$ cat config.mk
export PLATFORM = ihp-sg13g2
export DESIGN_NAME = stdp_weight_writer_flat
export DESIGN_NICKNAME = d
export VERILOG_FILES = /design/src/rtl/stdp_weight_writer_if.sv /design/src/rtl/stdp_weight_writer.sv /design/src/flat_wrapper.sv
export SDC_FILE = /design/constraint.sdc
export NUM_CORES = 1
export LEC_CHECK = 0
export BUFFER_PORTS_ARGS = -buffer_cell sg13g2_buf_1
export CORE_ASPECT_RATIO = 1.4
export CORE_UTILIZATION = 35
export CTS_BUF_LIST = sg13g2_buf_8
export DETAILED_ROUTE_END_ITERATION = 10
export GPL_TIMING_DRIVEN = 0
export PLACE_DENSITY_LB_ADDON = 0.25
export SYNTH_ARGS = -nofsm -noshare
export SYNTH_HDL_FRONTEND = slang
export SYNTH_SLANG_ARGS = --single-unit
$ cat constraint.sdc
create_clock -name clk -period 1.95 [get_ports clk]
set_clock_uncertainty 0.1 [all_clocks]
set_input_delay 0.2925 -clock clk [delete_from_list [all_inputs] [get_ports clk]]
set_output_delay 0.2925 -clock clk [all_outputs]
set_load 0.03 [all_outputs]
$ cat src/rtl/stdp_weight_writer_if.sv
// STDP weight writer bus: update request, synapse table read and write-back.
// slave = writer side, master = requester / synapse table side.
interface stdp_weight_writer_if;
  logic       upd_valid;
  logic       upd_ready;
  logic [6:0] upd_neuron;
  logic       upd_ltp;
  logic [3:0] upd_dt;

  logic       rd_req;
  logic [6:0] rd_neuron;
  logic       rd_valid;
  logic [7:0] rd_weight;

  logic       wr_req;
  logic [6:0] wr_neuron;
  logic [7:0] wr_weight;
  logic       wr_ack;

  modport slave (
    input  upd_valid,
    output upd_ready,
    input  upd_neuron,
    input  upd_ltp,
    input  upd_dt,
    output rd_req,
    output rd_neuron,
    input  rd_valid,
    input  rd_weight,
    output wr_req,
    output wr_neuron,
    output wr_weight,
    input  wr_ack
  );

  modport master (
    output upd_valid,
    input  upd_ready,
    output upd_neuron,
    output upd_ltp,
    output upd_dt,
    input  rd_req,
    input  rd_neuron,
    output rd_valid,
    output rd_weight,
    input  wr_req,
    input  wr_neuron,
    input  wr_weight,
    output wr_ack
  );
endinterface

$ cat src/rtl/stdp_weight_writer.sv
// STDP weight writer: read-modify-write of one synapse weight per update.
// Ports: clk, rst (sync, active-low), kill (abort), bus (stdp_weight_writer_if.slave),
//   busy, done, error (read timeout), upd_count (writes; needs STDP_UPD_COUNT_EN, else 0).
module stdp_weight_writer #(
  parameter int W_MAX   = 255,
  parameter int W_MIN   = 0,
  parameter int A_LTP   = 32,
  parameter int A_LTD   = 16,
  parameter int TIMEOUT = 15
) (
  input  logic        clk,
  input  logic        rst,
  input  logic        kill,
  stdp_weight_writer_if.slave bus,
  output logic        busy,
  output logic        done,
  output logic        error,
  output logic [15:0] upd_count
);

  localparam int TW = (TIMEOUT < 2) ? 1 : $clog2(TIMEOUT + 1);
  localparam logic [TW-1:0] TMO_LAST = TW'(TIMEOUT - 1);
  localparam logic [8:0] WMAX9 = 9'(W_MAX);
  localparam logic signed [9:0] WMIN10 = 10'(W_MIN);
  localparam logic [7:0] STEP_LTP = 8'(A_LTP);
  localparam logic [7:0] STEP_LTD = 8'(A_LTD);

  typedef enum logic [2:0] {
    IDLE,
    RD_REQ,
    RD_WAIT,
    CALC,
    WR,
    FIN
  } state_t;

  state_t st_q, st_d;

  logic [6:0]    nrn_q;
  logic          ltp_q;
  logic [3:0]    dt_q;
  logic [7:0]    w_q;
  logic [7:0]    new_q;
  logic [TW-1:0] tmo_q;

  logic        ready;
  logic        accept;
  logic [7:0]  base;
  logic [7:0]  step;
  logic [8:0]  sum;
  logic signed [9:0] diff;
  logic [7:0]  new_w;

  assign ready  = (st_q == IDLE) && !kill;
  assign accept = bus.upd_valid && ready;

  assign bus.upd_ready = ready;
  assign bus.rd_req    = (st_q == RD_REQ);
  assign bus.rd_neuron = nrn_q;
  assign bus.wr_req    = (st_q == WR);
  assign bus.wr_neuron = nrn_q;
  assign bus.wr_weight = new_q;

  assign busy = (st_q != IDLE);

  // Step is an 8-bit shift; any dt of 8 or more empties it.
  always_comb begin
    base  = ltp_q ? STEP_LTP : STEP_LTD;
    step  = dt_q[3] ? 8'd0 : (base >> dt_q[2:0]);
    sum   = {1'b0, w_q} + {1'b0, step};
    diff  = $signed({2'b00, w_q}) - $signed({2'b00, step});
    new_w = w_q;
    if (ltp_q) begin
      new_w = (sum > WMAX9) ? WMAX9[7:0] : sum[7:0];
    end else begin
      new_w = (diff < WMIN10) ? WMIN10[7:0] : diff[7:0];
    end
  end

  always_comb begin
    st_d  = st_q;
    done  = 1'b0;
    error = 1'b0;
    case (st_q)
      IDLE: begin
        if (accept) st_d = RD_REQ;
      end
      RD_REQ: begin
        st_d = RD_WAIT;
      end
      RD_WAIT: begin
        if (bus.rd_valid) begin
          st_d = CALC;
        end else if (tmo_q == TMO_LAST) begin
          error = 1'b1;
          st_d  = IDLE;
        end
      end
      CALC: begin
        st_d = (step == 8'd0) ? FIN : WR;
      end
      WR: begin
        if (bus.wr_ack) st_d = FIN;
      end
      FIN: begin
        done = 1'b1;
        st_d = IDLE;
      end
      default: begin
        st_d = IDLE;
      end
    endcase
    // An aborted update reports nothing.
    if (kill) begin
      st_d  = IDLE;
      done  = 1'b0;
      error = 1'b0;
    end
  end

  always_ff @(posedge clk) begin
    if (!rst) begin
      st_q  <= IDLE;
      nrn_q <= '0;
      ltp_q <= 1'b0;
      dt_q  <= '0;
      w_q   <= '0;
      new_q <= '0;
      tmo_q <= '0;
    end else begin
      st_q <= st_d;
      if (accept) begin
        nrn_q <= bus.upd_neuron;
        ltp_q <= bus.upd_ltp;
        dt_q  <= bus.upd_dt;
      end
      if (st_q == RD_REQ) begin
        tmo_q <= '0;
      end else if (st_q == RD_WAIT && !bus.rd_valid) begin
        tmo_q <= tmo_q + 1'b1;
      end
      if (st_q == RD_WAIT && bus.rd_valid) begin
        w_q <= bus.rd_weight;
      end
      // wr_weight only moves when a write is actually going out.
      if (st_q == CALC && step != 8'd0 && !kill) begin
        new_q <= new_w;
      end
    end
  end

`ifdef STDP_UPD_COUNT_EN
  logic [15:0] cnt_q;

  always_ff @(posedge clk) begin
    if (!rst) begin
      cnt_q <= '0;
    end else if (st_q == WR && bus.wr_ack && !kill) begin
      cnt_q <= cnt_q + 16'd1;
    end
  end

  assign upd_count = cnt_q;
`else
  assign upd_count = '0;
`endif

endmodule

$ cat src/flat_wrapper.sv
// flat-port wrapper written by rule: the top's interface ports become plain ports
module stdp_weight_writer_flat 
#(
  parameter int W_MAX   = 255,
  parameter int W_MIN   = 0,
  parameter int A_LTP   = 32,
  parameter int A_LTD   = 16,
  parameter int TIMEOUT = 15
)
  (clk, rst, kill, busy, done, error, upd_count, bus_upd_valid, bus_upd_ready, bus_upd_neuron, bus_upd_ltp, bus_upd_dt, bus_rd_req, bus_rd_neuron, bus_rd_valid, bus_rd_weight, bus_wr_req, bus_wr_neuron, bus_wr_weight, bus_wr_ack);
  stdp_weight_writer_if bus_i ();
  input  logic clk;
  input  logic rst;
  input  logic kill;
  output logic busy;
  output logic done;
  output logic error;
  output logic [15:0] upd_count;
  input wire logic [$bits(bus_i.upd_valid)-1:0] bus_upd_valid;
  output wire logic [$bits(bus_i.upd_ready)-1:0] bus_upd_ready;
  input wire logic [$bits(bus_i.upd_neuron)-1:0] bus_upd_neuron;
  input wire logic [$bits(bus_i.upd_ltp)-1:0] bus_upd_ltp;
  input wire logic [$bits(bus_i.upd_dt)-1:0] bus_upd_dt;
  output wire logic [$bits(bus_i.rd_req)-1:0] bus_rd_req;
  output wire logic [$bits(bus_i.rd_neuron)-1:0] bus_rd_neuron;
  input wire logic [$bits(bus_i.rd_valid)-1:0] bus_rd_valid;
  input wire logic [$bits(bus_i.rd_weight)-1:0] bus_rd_weight;
  output wire logic [$bits(bus_i.wr_req)-1:0] bus_wr_req;
  output wire logic [$bits(bus_i.wr_neuron)-1:0] bus_wr_neuron;
  output wire logic [$bits(bus_i.wr_weight)-1:0] bus_wr_weight;
  input wire logic [$bits(bus_i.wr_ack)-1:0] bus_wr_ack;
  assign bus_i.upd_valid = bus_upd_valid;
  assign bus_upd_ready = bus_i.upd_ready;
  assign bus_i.upd_neuron = bus_upd_neuron;
  assign bus_i.upd_ltp = bus_upd_ltp;
  assign bus_i.upd_dt = bus_upd_dt;
  assign bus_rd_req = bus_i.rd_req;
  assign bus_rd_neuron = bus_i.rd_neuron;
  assign bus_i.rd_valid = bus_rd_valid;
  assign bus_i.rd_weight = bus_rd_weight;
  assign bus_wr_req = bus_i.wr_req;
  assign bus_wr_neuron = bus_i.wr_neuron;
  assign bus_wr_weight = bus_i.wr_weight;
  assign bus_i.wr_ack = bus_wr_ack;
  stdp_weight_writer #(.W_MAX(W_MAX), .W_MIN(W_MIN), .A_LTP(A_LTP), .A_LTD(A_LTD), .TIMEOUT(TIMEOUT)) u_core (.clk(clk), .rst(rst), .kill(kill), .bus(bus_i), .busy(busy), .done(done), .error(error), .upd_count(upd_count));
endmodule
$ cat ihp-sg13g2_excerpts/config.mk
# Some lines of ihp-sg13g2/config.mk
# A value set with ?= is a default, which the design's own settings replace.
export DONT_USE_CELLS += \
sg13g2_lgcp_1 \
sg13g2_sighold \
sg13g2_slgcp_1 \
sg13g2_dfrbp_2
export MIN_ROUTING_LAYER    ?= Metal2
export MAX_ROUTING_LAYER    ?= Metal5
$ cat ihp-sg13g2_excerpts/tech.lef
# Some lines of ihp-sg13g2/lef/sg13g2_tech.lef
LAYER Metal2
  TYPE ROUTING ;
  DIRECTION VERTICAL ;
  PITCH 0.48 ;
  WIDTH 0.20 ;
END Metal2
LAYER Metal3
  TYPE ROUTING ;
  DIRECTION HORIZONTAL ;
  PITCH 0.42 ;
  WIDTH 0.20 ;
END Metal3
LAYER Metal4
  TYPE ROUTING ;
  DIRECTION VERTICAL ;
  PITCH 0.48 ;
  WIDTH 0.20 ;
END Metal4
LAYER Metal5
  TYPE ROUTING ;
  DIRECTION HORIZONTAL ;
  PITCH 0.42 ;
  WIDTH 0.20 ;
END Metal5
# Some lines of ihp-sg13g2/lef/sg13g2_stdcell.lef
SITE CoreSite
  CLASS CORE ;
  SIZE 0.48 BY 3.78 ;
END CoreSite
$ cat ihp-sg13g2_excerpts/setRC.tcl
# Some lines of ihp-sg13g2/setRC.tcl
# kohm/um and pF/um, for estimates until the routed wires are extracted.
set_layer_rc -layer Metal2 -resistance 2.53519E-03 -capacitance 1.69121E-04
set_layer_rc -layer Metal3 -resistance 1.54329E-03 -capacitance 1.82832E-04
set_layer_rc -layer Metal4 -resistance 6.31424E-04 -capacitance 1.66454E-04
set_layer_rc -layer Metal5 -resistance 6.84051E-04 -capacitance 8.57431E-05
set_wire_rc -signal -resistance 2.07259E-03 -capacitance 1.73072E-04
set_wire_rc -clock -resistance 2.48603E-03 -capacitance 1.44812E-04
$ cat ihp-sg13g2_excerpts/cells.lib
/* Excerpt of the cell library that the flow read, with its values unchanged. It holds, for a
   selection of cell families, the type with the most instances after synthesis (run 1). It also
   covers part of the worst setup path after synthesis (run 1). Some of that path's arcs have their
   delay table, in full. The other tables are samples, cut to their first index points. Other cells,
   attributes and tables are omitted. */
/* ihp-sg13g2/lib/sg13g2_stdcell_typ_1p20V_25C.lib */
library (sg13g2_stdcell_typ_1p20V_25C) {
  delay_model : table_lookup;
  capacitive_load_unit (1,pf);
  leakage_power_unit : "1pW";
  time_unit : "1ns";
  voltage_unit : "1V";
  nom_temperature : 25;
  nom_voltage : 1.2;
  operating_conditions (sg13g2_stdcell_typ_1p20V_25C) {
    process : 1;
    temperature : 25;
    voltage : 1.2;
  }
  lu_table_template (TIMING_DELAY_7x7ds1) {
    variable_1 : input_net_transition;
    variable_2 : total_output_net_capacitance;
  }
  power_lut_template (passive_POWER_7x1ds1) {
    variable_1 : input_transition_time;
  }
  cell (sg13g2_a21oi_1) {
    area : 9.072;
    cell_leakage_power : 114.477;
    pin (Y) {
      direction : "output";
      function : "!((A1*A2)+B1)";
    }
    pin (A1) {
      direction : "input";
      capacitance : 0.00301392;
    }
    pin (A2) {
      direction : "input";
      capacitance : 0.00304949;
    }
    pin (B1) {
      direction : "input";
      capacitance : 0.00287829;
    }
  }
  cell (sg13g2_buf_1) {
    area : 7.2576;
    cell_leakage_power : 110.317;
    pin (X) {
      direction : "output";
      function : "A";
    }
    pin (A) {
      direction : "input";
      capacitance : 0.00226339;
    }
  }
  cell (sg13g2_buf_2) {
    area : 9.072;
    pin (X) {
      direction : "output";
      function : "A";
      timing () {
        related_pin : "A";
        timing_sense : positive_unate;
        timing_type : combinational;
        cell_rise (TIMING_DELAY_7x7ds1) {
          index_1 ("0.0186, 0.0966, 0.174, 0.3294, 0.6408, 1.263, 2.5074");
          index_2 ("0.001, 0.0468, 0.078, 0.1296, 0.216, 0.36, 0.6");
          values ( \
            "0.0560683, 0.126202, 0.169967, 0.241918, 0.362315, 0.562233, 0.895548", \
            "0.0935084, 0.164723, 0.20844, 0.280341, 0.400506, 0.601202, 0.934418", \
            "0.117733, 0.190429, 0.234213, 0.306203, 0.42641, 0.626761, 0.960431", \
            "0.152792, 0.229717, 0.272788, 0.344359, 0.46425, 0.664215, 0.997503", \
            "0.200937, 0.287749, 0.330368, 0.401223, 0.520785, 0.719891, 1.05289", \
            "0.26609, 0.368462, 0.411913, 0.48229, 0.601108, 0.800279, 1.13212", \
            "0.354724, 0.48041, 0.528316, 0.600564, 0.719995, 0.917843, 1.24889" \
          );
        }
      }
    }
    pin (A) {
      direction : "input";
      capacitance : 0.00261926;
    }
  }
  cell (sg13g2_dfrbpq_1) {
    area : 48.9888;
    cell_leakage_power : 510.516;
    pin (Q) {
      direction : "output";
      function : "IQ";
    }
    pin (CLK) {
      direction : "input";
      capacitance : 0.00276968;
      internal_power () {
        rise_power (passive_POWER_7x1ds1) {
          index_1 ("0.0186, 0.0966");
          values ( \
            "0.0110468, 0.0106605" \
          );
        }
      }
    }
    pin (D) {
      direction : "input";
      capacitance : 0.00141962;
    }
    pin (RESET_B) {
      direction : "input";
      capacitance : 0.00508666;
    }
    ff (IQ,IQN) {
      clear : "RESET_B'";
      clocked_on : "CLK";
      next_state : "D";
    }
  }
  cell (sg13g2_nand2_1) {
    area : 7.2576;
    cell_leakage_power : 81.2456;
    pin (Y) {
      direction : "output";
      function : "!(A*B)";
    }
    pin (A) {
      direction : "input";
      capacitance : 0.00288593;
    }
    pin (B) {
      direction : "input";
      capacitance : 0.00297812;
    }
  }
  cell (sg13g2_nor2b_2) {
    area : 12.7008;
    pin (Y) {
      direction : "output";
      function : "!(A+!B_N)";
      timing () {
        related_pin : "B_N";
        timing_sense : positive_unate;
        timing_type : combinational;
        cell_rise (TIMING_DELAY_7x7ds1) {
          index_1 ("0.0186, 0.0966, 0.174, 0.3294, 0.6408, 1.263, 2.5074");
          index_2 ("0.001, 0.0468, 0.078, 0.1296, 0.216, 0.36, 0.6");
          values ( \
            "0.0785573, 0.213982, 0.30378, 0.452294, 0.700361, 1.11411, 1.80351", \
            "0.116584, 0.252127, 0.34221, 0.490906, 0.739416, 1.15316, 1.84362", \
            "0.14183, 0.278166, 0.368214, 0.51686, 0.765546, 1.17908, 1.86885", \
            "0.178896, 0.316831, 0.406917, 0.555457, 0.803968, 1.21797, 1.90772", \
            "0.230183, 0.372619, 0.462722, 0.611102, 0.859727, 1.27363, 1.96328", \
            "0.299348, 0.451771, 0.541562, 0.690273, 0.938432, 1.35275, 2.04218", \
            "0.39223, 0.563752, 0.653312, 0.801278, 1.05065, 1.46385, 2.15312" \
          );
        }
      }
    }
    pin (A) {
      direction : "input";
      capacitance : 0.00567165;
    }
    pin (B_N) {
      direction : "input";
      capacitance : 0.00268047;
    }
  }
  cell (sg13g2_o21ai_1) {
    area : 9.072;
    cell_leakage_power : 126.64;
    pin (Y) {
      direction : "output";
      function : "!((A1+A2)*B1)";
      timing () {
        related_pin : "A2";
        timing_sense : negative_unate;
        timing_type : combinational;
        cell_rise (TIMING_DELAY_7x7ds1) {
          index_1 ("0.0186, 0.0966, 0.174, 0.3294, 0.6408, 1.263, 2.5074");
          index_2 ("0.001, 0.0234, 0.039, 0.0648, 0.108, 0.18, 0.3");
          values ( \
            "0.0584838, 0.216364, 0.323736, 0.501108, 0.797254, 1.29094, 2.11355", \
            "0.0878974, 0.251992, 0.359716, 0.537206, 0.834034, 1.32767, 2.1505", \
            "0.108542, 0.286795, 0.394957, 0.572486, 0.869307, 1.3633, 2.186", \
            "0.138326, 0.351492, 0.466028, 0.646014, 0.942668, 1.43697, 2.25916", \
            "0.182284, 0.454787, 0.590403, 0.787454, 1.09313, 1.58775, 2.4096", \
            "0.246029, 0.602823, 0.773941, 1.01491, 1.36082, 1.8818, 2.7062", \
            "0.341258, 0.812032, 1.03885, 1.34698, 1.78162, 2.39048, 3.28783" \
          );
        }
      }
    }
    pin (A1) {
      direction : "input";
      capacitance : 0.00337155;
    }
    pin (A2) {
      direction : "input";
      capacitance : 0.0033406;
    }
    pin (B1) {
      direction : "input";
      capacitance : 0.00320963;
    }
  }
}
# Use of the excerpt's cells after synthesis (run 1)
synth_cell_usage:
  columns: ["lib_cell", "count", "area_um2"]
  rows:
  - ["dfrbpq_1", 35, 1714.6]
  - ["buf_1", 35, 254.0]
  - ["a21oi_1", 34, 308.4]
  - ["nand2_1", 30, 217.7]
  - ["o21ai_1", 20, 181.4]
  - ["nor2b_2", 2, 25.4]
  - ["buf_2", 2, 18.1]
  - ["other types (27)", 167, 1777.8]
  - ["total", 325, 4497.6]

# Cell delays on the worst setup path before layout (run 1)
# No wires, ideal clock.
synth_launch:
  kind: "reg2reg"
  launch_clk_at_ns: 0.0000
synth_arcs:
  columns: ["lib_cell", "arc", "edge_in_out", "input_transition_ns", "fanout", "load_pF", "cell_delay_ns", "t_out_ns"]
  rows:
  - ["dfrbpq_1", "CLK to Q", "rise to rise", 0.0000, 7, 0.0256, 0.2186, 0.2186]
  - ["nor2b_2", "B_N to Y", "rise to rise", 0.1120, 6, 0.0188, 0.1743, 0.3929]
  - ["a22oi_1", "A1 to Y", "rise to fall", 0.1005, 1, 0.0028, 0.0855, 0.4784]
  - ["a21o_1", "A2 to X", "fall to fall", 0.0590, 4, 0.0116, 0.1474, 0.6258]
  - ["a221oi_1", "B1 to Y", "fall to rise", 0.0526, 1, 0.0027, 0.1221, 0.7479]
  - ["buf_2", "A to X", "rise to rise", 0.1044, 7, 0.0214, 0.1277, 0.8756]
  - ["o21ai_1", "A1 to Y", "rise to fall", 0.0571, 5, 0.0150, 0.1215, 0.9971]
  - ["o21ai_1", "A2 to Y", "fall to rise", 0.1110, 1, 0.0031, 0.1073, 1.1044]
  - ["a21oi_1", "A2 to Y", "rise to fall", 0.0807, 1, 0.0014, 0.0686, 1.1730]
synth_path_end:
  t_arrival_ns: 1.1730
  required_time_ns: 1.7263
  setup_slack_ns: 0.5533

==> results.toml, run 1 <==
[run_status]
status = "completed"

[timing]
fin_crit_sh_pct = 92.6
final-max-slew-violation-count = 0
finalSetupTns_ps = 0
setup_viol = 0
worst_slack_ps = 145
finalHoldViolCount = 0
worst_pin_slew_ps = 311
period_minus_slack_ps = 1800
rsz0062_at_grt = "false"
drv_fanout = 0
max_slew_margin_pct = 87.6
fmax_mhz = 554

[worst_setup_path]
slowest_delay_ps = 210
startpoint_type = "register"
reg2reg_depth = 10
crit_fanout = 8
critPathLaunch = "u_core.dt_q[3]"
required_ps = 1890
cp_top_family = "simple AND/OR/NAND/NOR gates"
crit_path_top_delay_cell = "buf_1"
worst_setup_path_end_kind = "register"
rr_endpoint = "u_core.bus.wr_weight[6]"
endpoint = "u_core.bus.wr_weight[6]"
timing.rr.start = "u_core.dt_q[3]"
arrival_ps = 1740
reg2reg_setup_slack_ps = 150
path_cells = "buf_8 -> buf_1 -> nor2_2 -> a21oi_1 -> nor3_2 -> buf_1 -> and3_1 -> nand3b_1 -> and4_1 -> a21oi_1"
cp_num_buf_inv = 3
cp.depth = 10
worstSetupPathType = "register to register"

[power]
p_leak_nw = 458
power-per-cell-area_nw_per_um2 = 321
power_mw = 1.79
ir_drop_v = 0.00271

[clocking]
cts.repair.resized = 0
cts_buffers = 9
clock_sink_count = 35
clock_path_buffers = 2
tritoncts = "done"
clock_latency_ps = 170
root_buffer = "buf_8"
ctsHoldBuffers = 0
htreeDepth = 3
cts.clk_slew.worst_paths_ps = 30
cts_setup_buffers = 0

[floorplanning]
die_h_um = 169
coreArea_sq_um = 12600
row_count = 35
initial_core_util_pct = 35.6
io_pins = 70
die-area_sq_um = 22100
die-width_um = 131
n_tap_cell = 0

[logic_synthesis]
netlist_instances = 325
synth_comb_area_leader = "simple AND/OR/NAND/NOR gates"
synth_cell_types = 34
synthMuxAreaShare_pct = 3.23
ys.flop_type = "dfrbpq_1"
syn-cell-area_sq_um = 4500
synth-xor-area-share_pct = 4.84
synth-simple-area-share_pct = 27.8
synth_warnings = 1
yosysSeqAreaShare_pct = 38.1
ys_seq_elements = 35
synth_compound_area_share_pct = 15.9
synth.avg_cell_area_sq_um = 13.8

[placed_design]
dp_slack_ps = 170
hpwl_um = 8200
port_buffers = 52
gp_congestion = 0.515

[routing]
wl_metal3_um = 3890
dr.first_iter.drc_count = 170
drtPass1Iterations = 4
drt-vias-per-instance = 5.48
wire_per_inst_um = 22.5
wirelength_um = 10200
vias = 2494
ant_nets = 0
metal4_length_um = 537
wirelength_metal2_um = 5800
drc_errors = 0

[final_layout]
syn_to_final_growth_pct = 24.0
fillCellCount = 811
antenna_cells = 0
layout-drive-gt1-share_pct = 4.62
fin_nets = 478
seqCellArea_sq_um = 1710
multi_input_area_sq_um = 2330

[global_route]
grt_pass1_vias = 2423
overflow = 0
antenna_found_initial = 0
grt_pass1_wl_um = 16000
grt_max_degree = 9
grt.total_usage_pct = 6.65

[job]
cap_violations = 0

[worst_hold_path]
whs_path_depth = 3
hold_path.class = "input port to register"
## power breakdown
part / internal, mW / switching (mW)
registers: 0.991 / 0.00813
logic: 0.0783 / 0.144
clock network: 0.346 / 0.221
total: 1.41 / 0.373
## worst register-to-register path, delay by kind of cell, from the launching register on
family / cells / stage delay, ps
simple gates: 5 / 730
compound gates: 2 / 220
flops: 1 / 190
buf+inv: 3 / 440
## kinds of logic after synthesis
family	after synthesis
buffers and inverters	54
flip-flops	35
AND/OR/NAND/NOR	139
XOR/XNOR	15
AO/OA/AOI/OAI	72
multiplexers	8
other	2
## metrics by stage
step | hold WS (ps) | util (%) | instances | instance area [sq um]
3_3_place_gp | 196 | 41.4 | 426 | 5230
6_report | 188 | 44.1 | 455 | 5580
2_1_floorplan | 209 | - | 374 | 4850
5_1_grt | 176 | 44.1 | 455 | 5580
3_5_place_dp | 202 | 42.3 | 441 | 5340
4_1_cts | 175 | 44.1 | 455 | 5580
## per-layer routing
layer / part of all wire, % / track usage, % / up-vias
Metal5: 0 / 0 / -
Metal2: 57 / 18.8 / 1098
Metal3: 38 / 8.72 / 67
Metal1: - / - / 1329
Metal4: 5.3 / 0.561 / 0
## synth_stat cells (all sizes together), types with 5 or more instances
cell,count,share of area (%)
mux2,8,3.2
a221oi,6,1.9
xor2,7,2.3
nand2,31,5.1
xnor2,8,2.6
or2,7,1.4
a21o,5,1.4
nand2b,11,2.2
and2,9,1.8
buf,41,8.1
nand3,24,4.8
dfrbpq,35,38
nor3,11,2.5
nor2b,8,1.8
o21ai,20,4.0
nor2,21,3.5
a22oi,7,1.7
inv,13,1.6
a21oi,34,6.9
## worst min path at each step
stage | end | startpoint | slack [ps]
6_report | u_core.dt_q[0] | bus_upd_dt[0] | 190
5_1_grt | u_core.dt_q[0] | bus_upd_dt[0] | 180
4_1_cts | u_core.bus.rd_neuron[5] | bus_upd_neuron[5] | 180
3_5_place_dp | u_core.bus.rd_neuron[5] | u_core.bus.rd_neuron[5] | 200
3_3_place_gp | u_core.bus.rd_neuron[5] | u_core.bus.rd_neuron[5] | 200
2_1_floorplan | u_core.tmo_q[3] | u_core.tmo_q[3] | 210
## cells in the final DEF (no fill, tap or decap), drive strengths merged
cell	instances
tielo	16
a21o	5
and3	3
nand3	24
tiehi	35
nor4	3
mux2	8
nand2b	11
inv	18
or2	7
nand2	31
nor3	11
and4	1
or3	1
xor2	7
dfrbpq	35
a221oi	6
nor2	21
nor2b	8
or4	2
o21ai	20
xnor2	8
a21oi	34
a22oi	7
nand3b	4
nand4	3
and2	9
buf	117
## state kept, by name, summed over array words and instances, names as in the netlist
name and cells:
u_core.w_q 8, u_core.bus.wr_weight 8, u_core.ltp_q 1, u_core.dt_q 4
u_core.bus.rd_neuron 7, u_core.st_q 3, u_core.tmo_q 4
## final cells by class
cell class              instances  share of cell area [%]
inverters                      13                    1.27
tie cells                      51                    6.63
clock inverters                 5                   0.488
clock buffers                   9                    3.80
multi-input cells             234                    41.8
plain buffers                  41                    6.57
repair buffers                 67                    8.72
flip-flops and latches         35                    30.7
Note: power is estimated with default switching activity, not from simulation.
==> inputs of run 2 (changes only) <==
--- a/config.mk
+++ b/config.mk
@@ -7,11 +7,12 @@
 export LEC_CHECK = 0
 export BUFFER_PORTS_ARGS = -buffer_cell sg13g2_buf_1
 export CORE_ASPECT_RATIO = 1.4
-export CORE_UTILIZATION = 35
+export CORE_UTILIZATION = 46
 export CTS_BUF_LIST = sg13g2_buf_8
 export DETAILED_ROUTE_END_ITERATION = 10
 export GPL_TIMING_DRIVEN = 0
 export PLACE_DENSITY_LB_ADDON = 0.25
+export SKIP_CTS_REPAIR_TIMING = 1
 export SYNTH_ARGS = -nofsm -noshare
 export SYNTH_HDL_FRONTEND = slang
 export SYNTH_SLANG_ARGS = --single-unit
==> run 2 against run 1 <==
Sequential cell count did not move. Global-route usage rose by 1.2 points. Die area fell by 19%. Via count fell by 1.7%. Register-to-register slack got worse by 20 ps. Power fell by 0.96%. Clock power fell by 3%. Sequential power barely moved. Hold slack improved by 5.4 ps.
==> results.toml, run 2 (synthesized netlist as in run 1, its figures left out) <==
[run_status]
status = "completed"

[floorplanning]
initial_core_util_pct = 47.8
io_pins = 70
die-width_um = 119
coreArea_sq_um = 9420
n_tap_cell = 0
die-area_sq_um = 18000
die_h_um = 152
row_count = 30

[global_route]
grt_pass1_wl_um = 15600
grt_max_degree = 9
grt_pass1_vias = 2509
antenna_found_initial = 0
overflow = 0
grt.total_usage_pct = 7.82

[worst_hold_path]
hold_path.class = "input port to register"

[placed_design]
port_buffers = 52
gp_congestion = 0.513
placed_area_sq_um = 5340
hpwl_um = 7800
dp_cells = 441

[worst_setup_path]
worstSetupPathType = "register to register"
cp_top_family = "simple AND/OR/NAND/NOR gates"
slowest_delay_ps = 220
crit_fanout = 8
arrival_ps = 1770
crit_path_top_delay_cell = "buf_1"
worst_setup_path_end_kind = "register"
cp_num_buf_inv = 3
required_ps = 1900
path_cells = "buf_8 -> buf_1 -> nor2_2 -> a21oi_1 -> nor3_2 -> buf_1 -> and3_1 -> nand3b_1 -> and4_1 -> a21oi_1"
startpoint_type = "register"

[routing]
dr.first_iter.drc_count = 243
drtPass1Iterations = 4
top_layer = "Metal5"
wirelength_metal2_um = 5310
metal4_length_um = 638
drt-vias-per-instance = 5.39
drc_errors = 0
wirelength_um = 9670
wl_metal3_um = 3680
wire_per_inst_um = 21.2
ant_nets = 0
vias = 2452

[final_layout]
multi_input_area_sq_um = 2330
antenna_cells = 0
layoutNonFillerInstCount = 455
final_common_cell = "buf_1"
fin_nets = 478
most-common-layout-cells = "buf_1 (102), dfrbpq_1 (35), tiehi (35)"
layout-drive-gt1-share_pct = 4.62
fillCellCount = 567
seqCellArea_sq_um = 1710
finish.utilization_pct = 59.2
design_area_sq_um = 5580
syn_to_final_growth_pct = 24.0

[power]
power-per-cell-area_nw_per_um2 = 317
p_int_mw = 1.41
p_leak_nw = 256
pwr-share-clk_pct = 31.1
p_comb_share_pct = 12.5
pwr-share-seq_pct = 56.4
switching_share_pct = 20.1
p_sw_uw = 356
ir_drop_v = 0.00316

[clocking]
root_buffer = "buf_8"
clock_latency_ps = 170
tritoncts = "done"
clock_path_buffers = 2
cts_buffers = 9
htreeDepth = 3
cts.clk_slew.worst_paths_ps = 30
clock_sink_count = 35

[timing]
setup_viol = 0
finalSetupTns_ps = 0
rsz0062_at_grt = "false"
fmax_mhz = 548
drv_fanout = 0
fin_crit_sh_pct = 93.5
period_minus_slack_ps = 1820
worst_pin_slew_ps = 298
finalHoldViolCount = 0
max_slew_margin_pct = 88.1
final-max-slew-violation-count = 0

[job]
cap_violations = 0
run 2: cell counts in the layout (fill, tap and decap cells not counted):
Identical to the previous run, type by type.
run 2: worst paths after layout:
kind / startpoint / to / slack (ps) / cells after the start
hold reg to reg: u_core.bus.rd_neuron[6] / u_core.bus.rd_neuron[6] / 210 / 2
setup reg to reg: u_core.dt_q[3] / u_core.bus.wr_weight[6] / 130 / 10
hold / removal: bus_upd_neuron[1] / u_core.bus.rd_neuron[1] / 190 / 3
setup / recovery: u_core.dt_q[3] / u_core.bus.wr_weight[6] / 130 / 10
run 2: layout make-up:
type,count,share of cell area (%)
tie cells,51,6.63
clock buffers,9,3.80
clock inverters,5,0.488
inverters,13,1.27
multi-input cells,234,41.8
flip-flops and latches,35,30.7
plain buffers,41,6.57
repair buffers,67,8.72
run 2: power by group through the flow:
stage	clock network (mW)	logic [mW]	registers (mW)
floorplan	0	0.155	1.01
global placement	0	0.209	1.01
detailed placement	0	0.217	1.01
CTS	0.568	0.218	0.999
global route	0.604	0.244	0.999
finish	0.551	0.221	0.999
run 2: per-stage QoR:
| stage | power [mW] | setup WS, ps | hold slack, ps |
|---|---|---|---|
| final | 1.77 | 127 | 194 |
| after global routing | 1.85 | 6.60 | 179 |
| after CTS | 1.78 | 139 | 178 |
| after detailed placement | 1.22 | 151 | 202 |
| after global placement | 1.22 | 363 | 195 |
| after floorplan | 1.17 | 553 | 209 |
run 2: worst register-to-register path: cells and delay by family (launching register included):
family          cells  stage delay, ps
simple gates        5             750
buf+inv             3             450
compound gates      2             200
flops               1             190
run 2: metal layers:
metal   up-vias  track usage, %
Metal1     1325               -
Metal2     1026            21.6
Metal3       98            10.6
Metal4        3           0.411
Metal5        -               0
==> inputs of run 3 (changes only) <==
--- a/config.mk
+++ b/config.mk
@@ -7,10 +7,12 @@
 export LEC_CHECK = 0
 export BUFFER_PORTS_ARGS = -buffer_cell sg13g2_buf_1
 export CORE_ASPECT_RATIO = 1.4
+export CORE_MARGIN = 22
 export CORE_UTILIZATION = 46
 export CTS_BUF_LIST = sg13g2_buf_8
 export DETAILED_ROUTE_END_ITERATION = 10
 export GPL_TIMING_DRIVEN = 0
+export MAX_ROUTING_LAYER = Metal4
 export PLACE_DENSITY_LB_ADDON = 0.25
 export SKIP_CTS_REPAIR_TIMING = 1
 export SYNTH_ARGS = -nofsm -noshare
==> run 3 against run 2 <==
Global-route usage rose by 1.7 points. Final cell count did not move. Fmax rose by 1.1%. Die area rose by 14%. Sequential cell count did not move. Count of clock-buffer cells in the layout did not move. Clock power barely moved. First-iteration DRC count fell by 33%.
==> results.toml, run 3 (synthesized netlist as in run 1, its figures left out) <==
[global_route]
antenna_found_initial = 0
grt_max_degree = 9
grt_pass1_wl_um = 15400
grt.total_usage_pct = 9.50
grt_pass1_vias = 2360
overflow = 0

[worst_setup_path]
required_ps = 1890
reg2reg_setup_slack_ps = 150
path_common_cell = "a21oi_1"
worstSetupPathType = "register to register"
slowest_delay_ps = 200
crit_path_top_delay_cell = "dfrbpq_1"
path_cells = "buf_8 -> buf_1 -> nor2_2 -> a21oi_1 -> nor3_2 -> buf_2 -> and3_1 -> nand3b_1 -> and4_1 -> a21oi_1"
reg2reg_depth = 10
cp_top_family = "simple AND/OR/NAND/NOR gates"
worst_setup_path_end_kind = "register"
cp_num_buf_inv = 3
cp.depth = 10
crit_fanout = 8
startpoint_type = "register"
arrival_ps = 1750

[clocking]
cts.clk_slew.worst_paths_ps = 30
htreeDepth = 3
root_buffer = "buf_8"
clock_sink_count = 35
tritoncts = "done"
clock_latency_ps = 170
cts_buffers = 9
clock_path_buffers = 2

[routing]
wirelength_um = 10100
ant_nets = 0
wl_metal3_um = 3820
wire_per_inst_um = 22.3
drt-vias-per-instance = 5.55
metal4_length_um = 522
wirelength_metal2_um = 5800
dr.first_iter.drc_count = 164
drc_errors = 0
drtPass1Iterations = 4
vias = 2524

[timing]
setup_viol = 0
finalSetupTns_ps = 0
finalHoldViolCount = 0
worst_pin_slew_ps = 311
fmax_mhz = 554
drv_fanout = 0
period_minus_slack_ps = 1800
final-max-slew-violation-count = 0
worst_hold_slack_ps = 191
rsz0062_at_grt = "false"
max_slew_margin_pct = 87.6
fin_crit_sh_pct = 92.5

[final_layout]
layout-drive-gt1-share_pct = 4.84
final_common_cell = "buf_1"
finish.utilization_pct = 59.3
antenna_cells = 0
syn_to_final_growth_pct = 24.1
fin_nets = 478
most-common-layout-cells = "buf_1 (101), dfrbpq_1 (35), tiehi (35)"

[worst_hold_path]
hold_path.class = "input port to register"
whs_path_depth = 3

[floorplanning]
die-width_um = 128
coreArea_sq_um = 9420
initial_core_util_pct = 47.8
die-area_sq_um = 20500
n_tap_cell = 0
io_pins = 70
row_count = 30
die_h_um = 161

[power]
p_comb_share_pct = 12.5
ir_drop_v = 0.00284
power_mw = 1.77
p_leak_nw = 253
power-per-cell-area_nw_per_um2 = 318
switching_share_pct = 20.2
p_sw_uw = 358
pwr-share-clk_pct = 31.2
p_int_mw = 1.41
pwr-share-seq_pct = 56.3

[job]
cap_violations = 0

[placed_design]
gp_congestion = 0.665
hpwl_um = 8200
port_buffers = 52

[run_status]
status = "completed"
[run 3: final cells by class]
cell class	count	area (sq um)
clock buffer	9	212
buffer	41	367
timing repair buffer	67	488
clock inverter	5	27.2
fill	570	3840
multi-input combinational	234	2330
sequential	35	1710
inverter	13	70.8
tie	51	370
[run 3: path summary, 6_finish.rpt]
| kind | from | endpoint |
|---|---|---|
| max reg2reg | u_core.dt_q[3] | u_core.bus.wr_weight[6] |
| max | u_core.dt_q[3] | u_core.bus.wr_weight[6] |
| min reg2reg | u_core.bus.rd_neuron[0] | u_core.bus.rd_neuron[0] |
| min | bus_upd_neuron[1] | u_core.bus.rd_neuron[1] |
[run 3: power groups by stage]
| stage | sequential, mW | clock [mW] | combinational [mW] |
|---|---|---|---|
| CTS | 0.999 | 0.566 | 0.217 |
| detailed placement | 1.01 | 0 | 0.217 |
| finish | 0.999 | 0.552 | 0.222 |
| global placement | 1.01 | 0 | 0.209 |
| floorplan | 1.01 | 0 | 0.155 |
| global route | 1.00 | 0.593 | 0.243 |
[run 3: tightest hold or removal path: stages]
cell	delay [ps]
buf_1	50
nand3_1	30
a21oi_1	50
[run 3: per-layer routing]
metal | GRT usage, % | share of wire, % | up-vias
Metal2 | 19.6 | 57 | 1106
Metal5 | - | 0 | -
Metal3 | 8.82 | 38 | 86
Metal4 | 0.272 | 5.1 | 0
Metal1 | - | - | 1332
[run 3: through the flow]
stage	setup slack (ps)	instances	cell area, sq um
3_5_place_dp	95.0	441	5340
2_1_floorplan	553	374	4850
4_1_cts	91.0	455	5580
3_3_place_gp	359	426	5230
5_1_grt	22.4	455	5580
6_report	146	455	5580
